**src/rtl/ahb_arbiter.sv**
```systemverilog
// Four-master AHB arbiter: one-hot grants plus HMASTER/HMASTERD owner codes.
// Define AHB_ARB_ROUND_ROBIN_EN for round-robin selection; default build is fixed priority 0>1>2>3.
module ahb_arbiter (
  input  logic       HCLK,
  input  logic       HRESETn,
  input  logic       HBUSREQx0,
  input  logic       HBUSREQx1,
  input  logic       HBUSREQx2,
  input  logic       HBUSREQx3,
  input  logic       HLOCKx0,
  input  logic       HLOCKx1,
  input  logic       HLOCKx2,
  input  logic       HLOCKx3,
  input  logic [1:0] HTRANS,
  input  logic [2:0] HBURST,
  input  logic       HREADY,
  output logic       HGRANTx0,
  output logic       HGRANTx1,
  output logic       HGRANTx2,
  output logic       HGRANTx3,
  output logic [3:0] HMASTER,
  output logic [3:0] HMASTERD,
  output logic       HMASTLOCK
);

  localparam int unsigned NM = 4;
  localparam int unsigned CW = 4;
  localparam int unsigned MW = 4;
  localparam logic [MW-1:0] DEF_MASTER = MW'(1);
  localparam logic [NM-1:0] DEF_GNT    = NM'(2);
  localparam logic [1:0] TR_IDLE   = 2'd0;
  localparam logic [1:0] TR_BUSY   = 2'd1;
  localparam logic [1:0] TR_NONSEQ = 2'd2;
  localparam logic [1:0] TR_SEQ    = 2'd3;

  logic [NM-1:0] req_c, lock_c, gnt, gnt_nxt_c;
  logic [CW-1:0] cnt, cnt_load_c, cnt_nxt_c;
  logic [MW-1:0] gnt_idx_c;
  logic [1:0]    sel_c;
  logic          locked_c, arb_c;

  assign req_c  = {HBUSREQx3, HBUSREQx2, HBUSREQx1, HBUSREQx0};
  assign lock_c = {HLOCKx3, HLOCKx2, HLOCKx1, HLOCKx0};

  // Owner code of the current one-hot grant
  always_comb begin
    gnt_idx_c = DEF_MASTER;
    case (gnt)
      4'b0001: gnt_idx_c = MW'(0);
      4'b0010: gnt_idx_c = MW'(1);
      4'b0100: gnt_idx_c = MW'(2);
      4'b1000: gnt_idx_c = MW'(3);
      default: gnt_idx_c = DEF_MASTER;
    endcase
  end

  // Remaining-beat load value for a NONSEQ start
  always_comb begin
    cnt_load_c = '0;
    case (HBURST)
      3'd0, 3'd1: cnt_load_c = CW'(0);
      3'd2, 3'd3: cnt_load_c = CW'(3);
      3'd4, 3'd5: cnt_load_c = CW'(7);
      default:    cnt_load_c = CW'(15);
    endcase
  end

  always_comb begin
    cnt_nxt_c = cnt;
    case (HTRANS)
      TR_IDLE:   cnt_nxt_c = '0;
      TR_NONSEQ: cnt_nxt_c = cnt_load_c;
      TR_SEQ:    cnt_nxt_c = (cnt != '0) ? cnt - CW'(1) : cnt;
      default:   cnt_nxt_c = cnt;
    endcase
  end

  assign locked_c = |(gnt & req_c & lock_c);

  always_comb begin
    arb_c = 1'b0;
    if (HREADY && !locked_c) begin
      case (HTRANS)
        TR_IDLE:   arb_c = 1'b1;
        TR_NONSEQ: arb_c = (cnt_load_c == '0);
        TR_SEQ:    arb_c = (cnt == CW'(1));
        default:   arb_c = (cnt == '0);
      endcase
    end
  end

`ifdef AHB_ARB_ROUND_ROBIN_EN
  logic [1:0] ptr;
  logic [1:0] rr_idx_c;

  // Search from ptr+1 upward; descending loop leaves the nearest requester in sel_c
  always_comb begin
    sel_c    = DEF_MASTER[1:0];
    rr_idx_c = '0;
    for (int k = 4; k >= 1; k--) begin
      rr_idx_c = ptr + 2'(k);
      if (req_c[rr_idx_c]) sel_c = rr_idx_c;
    end
  end

  always_ff @(posedge HCLK or negedge HRESETn) begin
    if (!HRESETn)               ptr <= DEF_MASTER[1:0];
    else if (arb_c && |req_c)   ptr <= sel_c;
  end
`else
  always_comb begin
    sel_c = DEF_MASTER[1:0];
    for (int i = 3; i >= 0; i--) begin
      if (req_c[i]) sel_c = 2'(i);
    end
  end
`endif

  assign gnt_nxt_c = NM'(1) << sel_c;

  // Grant, owner pipeline and burst counter all freeze while HREADY is low
  always_ff @(posedge HCLK or negedge HRESETn) begin
    if (!HRESETn) begin
      gnt       <= DEF_GNT;
      cnt       <= '0;
      HMASTER   <= DEF_MASTER;
      HMASTERD  <= DEF_MASTER;
      HMASTLOCK <= 1'b0;
    end else if (HREADY) begin
      cnt       <= cnt_nxt_c;
      HMASTER   <= gnt_idx_c;
      HMASTERD  <= HMASTER;
      HMASTLOCK <= |(gnt & lock_c);
      if (arb_c) gnt <= gnt_nxt_c;
    end
  end

  assign HGRANTx0 = gnt[0];
  assign HGRANTx1 = gnt[1];
  assign HGRANTx2 = gnt[2];
  assign HGRANTx3 = gnt[3];

endmodule

```
**config.mk**
```make
export PLATFORM = asap7
export DESIGN_NAME = ahb_arbiter
export DESIGN_NICKNAME = d
export VERILOG_FILES = /design/src/rtl/ahb_arbiter.sv
export SDC_FILE = /design/constraint.sdc
export NUM_CORES = 1
export LEC_CHECK = 0
export CELL_PAD_IN_SITES_DETAIL_PLACEMENT = 1
export CELL_PAD_IN_SITES_GLOBAL_PLACEMENT = 1
export CORE_MARGIN = 1
export CORE_UTILIZATION = 46
export CORNER = BC
export DETAILED_ROUTE_END_ITERATION = 8
export DONT_BUFFER_PORTS = 1
export HOLD_SLACK_MARGIN = 2.0
export PLACE_DENSITY = 0.77
export SETUP_SLACK_MARGIN = 30.0
export SLEW_MARGIN = 20
export SYNTH_ARGS = -nofsm -noshare
export SYNTH_HDL_FRONTEND = slang
export SYNTH_SLANG_ARGS = --single-unit
```
**constraint.sdc**
```tcl
# times in ps, capacitances in fF
create_clock -name HCLK -period 230 [get_ports HCLK]
set_input_delay 57.5 -clock HCLK [delete_from_list [all_inputs] [get_ports HCLK]]
set_output_delay 57.5 -clock HCLK [all_outputs]
set_load 2 [all_outputs]
```
# After elaboration in Yosys (flattened, before gate mapping)
# Cells that the tools add are included.
[totals]
in_bits = 16
regBits = 17
out_inout_bits = 13
elab_cells = 47
[op_classes]
shift = 1
bitwise_logic = 3
mux = 10
add_sub_neg = 1
n_eq_ne = 12
reduce_logical = 15
[ops]
columns = ["operator", "count"]
rows = [
  ["case mux 4 bit (3 select lines)", 2],
  ["AND 4 bit", 3],
  ["== test 4 x 1 -> 1 bit (second input constant)", 2],
  ["zero test 4 bit", 2],
  ["two-way mux 2 bit", 4],
  ["OR reduction 4 bit", 2],
  ["== test 3 x 2 -> 1 bit (second input constant)", 2],
  ["== test 3 bit (second input constant)", 2],
  ["case mux 2 bit (3 select lines)", 1],
  ["OR reduction 2 bit", 3],
  ["== test 2 bit (second input constant)", 2],
  ["== test 4 x 3 -> 1 bit (second input constant)", 1],
  ["== test 4 bit (second input constant)", 1],
  ["two-way mux 4 bit", 1],
  ["nonzero test 4 bit", 1],
  ["left shift 1 x 2 -> 4 bit (first input constant)", 1],
  ["subtractor 4 x 1 -> 4 bit (second input constant)", 1],
  ["== test 3 x 1 -> 1 bit (second input constant)", 1],
  ["zero test 3 bit", 1],
  ["case mux 1 bit (3 select lines)", 1],
  ["AND reduction 3 bit", 1],
  ["nonzero test 3 bit", 1],
  ["zero test 2 bit", 1],
  ["inequality test 2 bit (second input constant)", 1],
  ["4 further kinds", 4],
]

# Longest topological paths before layout
# Gate-level depths: netlist of the first run.
[depth]
depth_word = 7
depth_mapped = 6
ltp_nobuf = 5

# Worst setup path after synthesis of the first run
# No wires, ideal clock.
[synth_timing]
path_type = "flip-flop to flip-flop"
startpoint = "register gnt[3]"
endpoint = "register gnt[2]"
synth_period_minus_slack_ps = 179.5
t_arrival_ps = 164.1
path_stages_with_launch = 6
required_ps = 214.5
setup_time_ps = 15.5
path_buffers = 0
setup_slack_ps = 50.5
path_cell_list = "DFFASRHQNx1 INVx2 AO33x2 OR3x1 OR5x1 OAI21x1"
[synth_between]
elab_chain_len = 7
[synth_rtl]
columns = ["element", "line", "source"]
rows = [
  ["from (decl)", "36", "logic [NM-1:0] req_c, lock_c, gnt, gnt_nxt_c;"],
  ["from (signal assigned)", "134", "if (arb_c) gnt <= gnt_nxt_c;"],
  ["AND 4 bit (2 in a row)", "78", "assign locked_c = |(gnt & req_c & lock_c);"],
  ["OR reduction 4 bit", "78", ""],
  ["zero test 1 bit", "82", "if (HREADY && !locked_c) begin"],
  ["logical AND 1 bit", "82", ""],
  ["two-way mux 1 bit", "82", ""],
  ["AND reduction 2 bit (no line)", "n/a", ""],
]
# No other way between the ends.
# A chain may end at the register's enable or synchronous reset.

# Final worst setup path of the first run
[layout_timing]
startpoint = "register cnt[0]"
endpoint = "register gnt[2]"
[layout_between]
elab_chain_len = 4
elab_cells_between_ends = 5
classes_between = "1 x eq/ne; 2 x mux; 2 x reduce/logical"
[layout_rtl]
columns = ["element", "line", "source"]
rows = [
  ["from (decl)", "37", "logic [CW-1:0] cnt, cnt_load_c, cnt_nxt_c;"],
  ["from (signal assigned)", "130", "cnt <= cnt_nxt_c;"],
  ["== test 4 x 1 -> 1 bit or zero test 4 bit (tied branches)", "86, 87", ""],
  ["case mux 1 bit (3 select lines) *", "83", "case (HTRANS)"],
  ["two-way mux 1 bit *", "82", ""],
  ["AND reduction 2 bit (no line) *", "n/a", ""],
]
# Mark *: on every way between the ends. The rest lies on a longest branch, timed or not.

==> results of run 1 <==
## synthesized netlist by cell type, types with 4 or more instances
library cell,number,share of area [%]
OAI21x1,4,3.9
INVx2,4,1.9
BUFx2,5,3.0
NAND2x1,6,4.3
OA21x2,7,5.9
AND4x1,4,3.4
DFFASRHQNx1,13,41
AO21x1,8,5.8
INVx1,14,5.1
OR3x1,4,2.9
## critical path, stage by stage, from the launching register on
cell and delay (ps):
DFFASRHQNx1 62, NAND2x1 12, OR4x1 27, OA211x2 31
OR5x1 36, OAI21x1 7
## final cells by class
| class | count | area, sq um |
|---|---|---|
| Inverter | 18 | 0.8456 |
| Timing Repair Buffer | 1 | 0.07290 |
| Clock buffer | 4 | 0.2916 |
| Tie cell | 17 | 0.7436 |
| Fill cell | 211 | 10.95 |
| Sequential cell | 13 | 4.928 |
| Multi-Input combinational cell | 56 | 5.788 |
| Tap cell | 36 | 1.050 |
## cell usage in the layout, fill, tap and decap left out, drive strengths merged
cell type | synthesis | final
TIEHI | 1 | 13
OR2 | 2 | 2
AND3 | 2 | 2
AND4 | 4 | 4
OA21 | 7 | 7
AND5 | 2 | 2
AO32 | 2 | 2
DFFASRHQN | 13 | 13
TIELO | 1 | 4
NOR2 | 2 | 2
OA211 | 1 | 1
XOR2 | 2 | 2
INV | 18 | 18
OAI21 | 4 | 4
AND2 | 1 | 1
AO33 | 2 | 2
AO21 | 8 | 8
OR5 | 2 | 2
AOI21 | 1 | 1
NAND2 | 6 | 6
OR4 | 2 | 2
BUF | 6 | 5
AO22 | 2 | 2
OR3 | 4 | 4
## cell families after synthesis
group / count (synthesis) / share of synthesized area [%]
AO/OA/AOI/OAI: 27 / 23.98
AND/OR/NAND/NOR: 27 / 21.20
buffers and inverters: 24 / 10.72
flip-flops: 13 / 40.72
XOR/XNOR: 2 / 2.651
other: 2 / 0.7229
## power by group
part	switching, mW	total, mW	internal (mW)
clock network	0.0275	0.0506	0.0231
logic	0.0566	0.112	0.0557
registers	0.0259	0.131	0.105
## flip-flops by register name, indices dropped and copies added (netlist names)
name / flops
HMASTER: 2
HMASTERD: 2
HMASTLOCK: 1
cnt: 4
gnt: 4
## per-layer routing
metal | wire length (um) | track usage, % | up-vias
M2 | 86 | 11.94 | 474
M7 | 0 | 0 | -
M5 | 19 | 2.874 | 0
M1 | - | - | 339
M3 | 109 | 11.82 | 51
M6 | 0 | 0 | 0
M4 | 19 | 2.647 | 22
## metrics by stage
step | setup WS [ps] | util (%) | power [mW] | std cells
2_1_floorplan | 50.46 | - | 0.2386 | 110
3_3_place_gp | 43.60 | 54.14 | 0.2432 | 140
3_5_place_dp | 41.83 | 54.14 | 0.2451 | 140
4_1_cts | 40.52 | 55.32 | 0.2945 | 144
5_1_grt | 35.32 | 55.61 | 0.3059 | 145
6_report | 40.02 | 55.61 | 0.2939 | 145
## final timing paths
path / cells past startpoint / to / slack (ps) / start
setup / recovery: 5 / gnt[2] / 40 / cnt[0]
hold / removal: 0 / cnt[1] / 7 / HRESETn
setup reg to reg: 5 / gnt[2] / 40 / cnt[0]
hold reg to reg: 1 / HMASTER[0] / 44 / HMASTER[0]
max in group asynchronous: 1 / HMASTERD[0] / 193 / HRESETn
min in group HCLK: 1 / cnt[1] / 29 / HREADY
==> run metrics, run 1 <==
CP max FO=8; diode count=0; number of antenna-violating nets in the routed design=0; routability cong.=0.4917; Final Max Tran Viols=0; Post-CTS Setup Inserts=0; Post-Route WL=234 um; Sinks on Clock Net=13; cts bufs inserted=3; Synth async-reset ratio=100.0%; CTS Hold Bufs=0; Worst-Skew Late Latency=31 ps; Max VDD drop=6.307 mV; drt pass-1 iters=3; cells after synthesis=95; RSZ-0062 raised after global routing=false; Max Root-Sink Buffers=2; number of global-route vias before repair=908; Post-Syn Area=12.10 sq um; Resize count post-CTS=0; status=finished clean; layout cell share with drive strength beyond 1=22.02%; worst hold-check path type=in -> async; FP Rows=18; die area=50.82 sq um; Syn Area/Cell=0.1274 sq um; max_cap viols=0; Final #Nets=126; synth warn=1; die height=7.129 um; Core ar.=24.67 sq um; drt drc=0; #FFs+latches synth=13; post-detailed-route via-to-cell ratio=6.110; FMAX=5.264 GHz; Avg WL per Cell=1.614 um; Final Hold Viols=0; gr usage total=5.963%; Layout Skew=1.865 ps; Post-DP HPWL=187.7 um; setup TNS=0 ps; Iter 0 DRT Violations=30; Final setup viols=0; Worst Tran Pin Value=52.22 ps; worst relative slew slack=83.68%; Worst EP arrival=208 ps; Fin Hold WS=6.607 ps; Max H-tree Level=1; clock period minus final worst setup slack=190.0 ps; Reg clk slew, reported paths=17 ps; initial core utilization=49.05%; cell area after layout=13.72 sq um; ys flop type=DFFASRHQNx1; P_leak=6.025 nW; endpoint type of the worst setup path=flop; Ports=29; Pwr per Cell Area=21420 nW/um^2; I/O Buffers=0; via count=886; Setup CP Type=reg -> reg; first-pass GRT wire length=390 um; area post-placement=13.36 sq um; TritonCTS clock tree=built; Seq/Total Area, Yosys=40.72%; GRT overflow=0; period utilization=82.60%; distinct cell type count of the synthesized netlist=26; Die X=7.129 um; Req. time, crit path=248 ps; Root Buffer=BUFx2; nature of the critical path startpoint=flop; largest net degree at the start of global routing=15; Area Growth Syn to Fin=13.38%
Power figures use the tool's default switching activity.
==> inputs of run 2 (changes only) <==
- ABC_AREA: not set -> 1
- CORE_UTILIZATION: 46 -> 43
- PLACE_DENSITY: 0.77 -> 0.75
- clock period: 230 -> 160 ps (I/O delays scaled with it)
==> run 2 against run 1 <==
  * First-iteration DRC count shrank 73%
  * Clock power increased by 43%
  * Non-clock buffer count grew 20
  * Die area up 25%
  * Routed wire length up 21%
  * Critical path type unchanged
==> run metrics, run 2 <==
status=finished clean; Final #Nets=171 (+36%); Iter 0 DRT Violations=8 (-73%); Layout Skew=2.053 ps (+0.1880 ps); Worst Tran Pin Value=44.58 ps (-7.635 ps); Worst EP arrival=176 ps (-32 ps); Area Growth Syn to Fin=25.69%; Synth async-reset ratio=100.0% (unchanged); leading area contributor after synthesis=DFFASRHQNx1; Syn Area/Cell=0.1272 sq um (-0.13%); Final Max Tran Viols=0 (unchanged); Max Root-Sink Buffers=2 (unchanged); worst reg2reg path depth=7 (+2); area post-placement=17.67 sq um (+32%); drt pass-1 iters=3 (unchanged); P_leak=10.10 nW (+68%); gr usage total=6.139% (+0.18 points); Avg WL per Cell=1.449 um (-10%); Final Power=0.6850 mW (+130%); cts bufs inserted=3 (unchanged); Reg clk slew, reported paths=18 ps (about the same); Post-DP HPWL=238.3 um (+27%); Sinks on Clock Net=13 (unchanged); post-synth top area share=32.28% (-8.4 points); Critical Path Slowest Stage Cell=DFFASRHQNx1; Crit Reg-Reg Startpoint=cnt[2]; TritonCTS clock tree=built; Post-Syn Area=15.27 sq um (+26%); Die X=7.958 um (+12%); critical-path cell list=NAND2x1 > NOR2x2 > NAND2x2 > INVx2 > AOI21x1 > OAI21x1 > NAND2x2; endpoint type of the worst setup path=flop; die area=63.33 sq um (+25%); via count=1033 (+17%); Top cell by count, worst path=NAND2x2; initial core utilization=45.74% (-3.3 points); Post-Route WL=284 um (+21%); Root Buffer=BUFx2; number of antenna-violating nets in the routed design=0 (unchanged); I/O Buffers=0 (unchanged); largest net degree at the start of global routing=14 (-1); top post-synthesis cells by count=INVx1, DFFASRHQNx1, NOR2x1, NAND2x1, OAI21x1; nature of the critical path startpoint=flop; Seq/Total Area, Yosys=32.28% (-8.4 points); synth warn=1 (unchanged); largest cells by area after synthesis=DFFASRHQNx1, NAND3x1, OAI21x1; ys flop type=DFFASRHQNx1; GRT overflow=0 (unchanged); first-pass GRT wire length=479 um (+23%); Buf+Inv Stages, Crit Path=1 (+1); count leader, synth=INVx1; routability cong.=0.4953 (+0.73%); CP max stage delay=46 ps (-16 ps); die height=7.958 um (+12%); number of global-route vias before repair=1101 (+21%); Max H-tree Level=1 (unchanged); Final setup viols=0 (unchanged); drt drc=0 (unchanged); CP max FO=4 (-4); Final Hold Viols=0 (unchanged); Crit path max-delay family=simple AND/OR/NAND/NOR gates; Setup CP Type=reg -> reg; post-layout util=57.49% (+1.9 points); Ports=29 (unchanged); period utilization=98.98% (+16 points); worst hold-check path type=in -> reg; startpoint of the worst hold path=HREADY; most frequent cells in the layout=INVx1, BUFx3, DFFASRHQNx1, TIEHIx1; diode count=0 (unchanged); post-detailed-route via-to-cell ratio=5.270 (-14%); Hold Path End=HMASTERD[0]; Hold Path Depth=1; #FFs+latches synth=13 (unchanged); Pwr per Cell Area=35700 nW/um^2 (+67%); # fillers=253 (+20%); largest registers=cnt (4), gnt (4); Fin Hold WS=9.602 ps (+2.995 ps); worst relative slew slack=86.07% (+2.4 points); cell area after layout=19.19 sq um (+40%); cells after synthesis=120 (+26%); Core ar.=33.37 sq um (+35%); max_cap viols=0 (unchanged); Req. time, crit path=178 ps (-70 ps); Max VDD drop=13.97 mV (+120%); FP Rows=21 (+3); FMAX=6.315 GHz (+20%); clock period minus final worst setup slack=158.4 ps (-31.61 ps); Worst-Skew Late Latency=30 ps (about the same); RR Endpoint=gnt[3]; RSZ-0062 raised after global routing=true; WP depth=7 (+2); distinct cell type count of the synthesized netlist=28 (+7.7%); setup slack, reg-to-reg=2 ps (-38 ps); layout cell share with drive strength beyond 1=36.36% (+14 points)
## run 2: routing by layer
layer	global-route usage (%)	routed length [um]	vias up
M1	-	-	427
M2	12.67	106	549
M3	12.66	140	43
M4	2.117	26	14
M5	2.550	12	0
M6	0	0	0
M7	0	0	-
## run 2: area by class of cell
class,count,area (sq um),share of cell area [%]
Tap cell,42,1.225,6.383
Timing Repair Buffer,21,2.172,11.32
Sequential cell,13,4.928,25.68
Inverter,25,1.312,6.839
Multi-Input combinational cell,74,8.515,44.38
Clock buffer,4,0.2916,1.520
Tie cell,17,0.7436,3.875
## run 2: worst max path at each step
stage	startpoint	endpoint	slack, ps
after detailed placement	cnt[0]	gnt[0]	0.5
after floorplan	cnt[2]	cnt[3]	-4
after global routing	cnt[1]	gnt[3]	-5
final	cnt[2]	gnt[3]	2
after global placement	cnt[3]	gnt[0]	3
after CTS	cnt[1]	gnt[2]	0.9
## run 2: cell families (layout without fill, tap and decap cells)
group / Yosys count / count (layout) / synth area share, %
AO/OA/AOI/OAI: 32 / 32 / 23.50
XOR/XNOR: 2 / 2 / 2.101
buffers and inverters: 31 / 50 / 12.13
flip-flops: 13 / 13 / 32.28
other: 2 / 17 / 0.5731
AND/OR/NAND/NOR: 40 / 40 / 29.42
## run 2: power by group
group / internal (mW) / switching [mW] / total (mW) / leakage (nW)
Combinational: 0.201 / 0.214 / 0.414 / 8.49
Sequential: 0.162 / 0.0367 / 0.198 / 1.44
Clock: 0.0332 / 0.0391 / 0.0723 / 0.174
## run 2: per-stage QoR
step | TNS (ps) | instances | setup WS (ps)
floorplan | -10.53 | 135 | -3.818
global placement | 0 | 183 | 2.563
detailed placement | 0 | 183 | 0.4705
CTS | 0 | 194 | 0.9198
global route | -14.18 | 196 | -4.558
finish | 0 | 196 | 1.638
## run 2: timing repair
item,4_1_cts,5_1_grt
pin swaps,7,2
resized for setup,11,2
hold endpoints to repair,13,0
setup endpoints to repair,16,17
hold buffers,1,0
setup buffers,6,2
==> inputs of run 3 (changes only) <==
- CORE_ASPECT_RATIO: not set -> 1.4
==> run 3 against run 2 <==
  * Worst hold slack got worse by 0.84 ps
  * Clock power increased by 2%
  * Setup slack got worse by 0.88 ps
  * Cell count increased by 5.1%
  * Combinational power increased by 3%
  * Total power increased by 2.2%
  * Highest routed layer unchanged
  * Critical path depth unchanged
==> run metrics, run 3 (synthesized netlist as in run 2, its figures left out) <==
status=finished clean; Final #Nets=173 (+1.2%); Post-DP HPWL=246.9 um (+3.6%); Core ar.=33.53 sq um (+0.48%); gr usage total=6.287% (+0.15 points); FMAX=6.280 GHz (-0.55%); number of global-route vias before repair=1154 (+4.8%); Setup CP Type=reg -> reg; drt pass-1 iters=2 (-1); diode count=0 (unchanged); Final setup viols=0 (unchanged); Max VDD drop=9.920 mV (-29%); drt drc=0 (unchanged); startpoint of the worst hold path=HREADY; via count=1097 (+6.2%); CP max FO=4 (unchanged); Root Buffer=BUFx2; initial core utilization=45.52% (-0.22 points); final cell count without fillers=206 (+5.1%); routability cong.=0.4991 (+0.77%); Hold Path End=HMASTERD[1]; setup TNS=0 ps (unchanged); cts bufs inserted=3 (unchanged); number of antenna-violating nets in the routed design=0 (unchanged); Sinks on Clock Net=13 (unchanged); RR Endpoint=gnt[3]; leading cell type in the layout, fill and taps excluded=BUFx3; Layout Skew=1.897 ps (-0.1559 ps); clock period minus final worst setup slack=159.2 ps (+0.8822 ps); TritonCTS clock tree=built; Area Growth Syn to Fin=28.85%; Worst EP arrival=177 ps (about the same); Crit Reg-Reg Startpoint=cnt[2]; largest registers=cnt (4), gnt (4); Fin Hold WS=8.765 ps (-0.8368 ps); Ports=29 (unchanged); layout cell share with drive strength beyond 1=38.46% (+2.1 points); Reg clk slew, reported paths=17 ps (about the same); Final Max Tran Viols=0 (unchanged); Final Hold Viols=0 (unchanged); post-detailed-route via-to-cell ratio=5.325 (+1.0%); Post-Route WL=309 um (+8.8%); GRT overflow=0 (unchanged); # fillers=276 (+9.1%); Avg WL per Cell=1.500 um (+3.5%); die area=63.66 sq um (+0.52%); die height=9.049 um (+14%); Req. time, crit path=178 ps (about the same); worst reg2reg path depth=7 (unchanged); Max Root-Sink Buffers=2 (unchanged); first-pass GRT wire length=513 um (+7.1%); Max H-tree Level=1 (unchanged); max_cap viols=0 (unchanged); RSZ-0062 raised after global routing=true; area of the multi-input gates=8.573 sq um (+0.68%); Iter 0 DRT Violations=26 (+18); placed cells=191 (+4.4%); P_leak=10.36 nW (+2.5%); endpoint type of the worst setup path=flop; nature of the critical path startpoint=flop; period utilization=99.53% (+0.55 points); I/O Buffers=0 (unchanged); Pwr per Cell Area=35580 nW/um^2 (-0.34%); Worst-Skew Late Latency=31 ps (about the same); Die X=7.035 um (-12%); most frequent cells in the layout=BUFx3, DFFASRHQNx1, TIEHIx1, INVx1; Worst Tran Pin Value=44.66 ps (+0.07614 ps); Hold Path Depth=1 (unchanged); worst relative slew slack=86.04% (about the same); worst hold-check path type=in -> reg; setup slack, reg-to-reg=0.8 ps (about the same); register area=4.928 sq um (unchanged); largest net degree at the start of global routing=14 (unchanged); FP Rows=25 (+19%)
run 3: per-stage QoR:
| step | util, % | setup slack, ps | cell area [sq um] | total power, mW |
|---|---|---|---|---|
| floorplan | - | -3.818 | 15.92 | 0.4785 |
| global placement | 53.39 | 2.626 | 17.90 | 0.5470 |
| detailed placement | 53.39 | 2.272 | 17.90 | 0.5523 |
| CTS | 57.74 | 1.299 | 19.36 | 0.6880 |
| global route | 58.65 | -4.559 | 19.67 | 0.7233 |
| finish | 58.65 | 0.7556 | 19.67 | 0.6998 |
run 3: repair_timing:
item / in CTS / in global routing
hold buffers: 1 / 0
hold endpoints to repair: 13 / 0
resized for setup: 8 / 7
endpoints found under the setup margin: 16 / 18
setup buffers: 9 / 1
pin swaps: 4 / 2
run 3: how the worst max path moves through the flow:
stage,startpoint,endpoint,slack (ps),cells past startpoint
floorplan,cnt[2],cnt[3],-4,6
global placement,cnt[1],gnt[0],3,7
detailed placement,cnt[1],gnt[0],2,7
CTS,cnt[2],gnt[3],1,7
global route,cnt[1],gnt[2],-5,7
finish,cnt[2],gnt[3],0.8,7
run 3: power breakdown:
group	internal (mW)	switching, mW
Combinational	0.207	0.219
Clock	0.0333	0.0406
Sequential	0.162	0.0384
run 3: area by class of cell:
type	count	share of cell area (%)
clock buffers	4	1.483
well taps	50	7.413
inverters	25	6.746
tie cells	17	3.781
repair buffers	23	11.93
multi-input cells	74	43.59
flip-flops and latches	13	25.06
run 3: routing by layer:
metal / wire [um] / global-route usage, % / up-vias / share of wire, %
M5: 17 / 3.156 / 0 / 5.5
M2: 106 / 11.59 / 594 / 34
M3: 162 / 13.69 / 55 / 52
M1: - / - / 431 / -
M6: 0 / 0 / 0 / 0
M4: 22 / 2.148 / 17 / 7.1
M7: 0 / 0 / - / 0
run 3: critical path, cell delays in order (launching register included):
cell and delay, ps:
DFFASRHQNx1 46, NAND2x1 15, BUFx3 17, NOR2x1 9, AOI21x1 8, OAI21x1 23, NAND3x1 15, NAND2x2 11
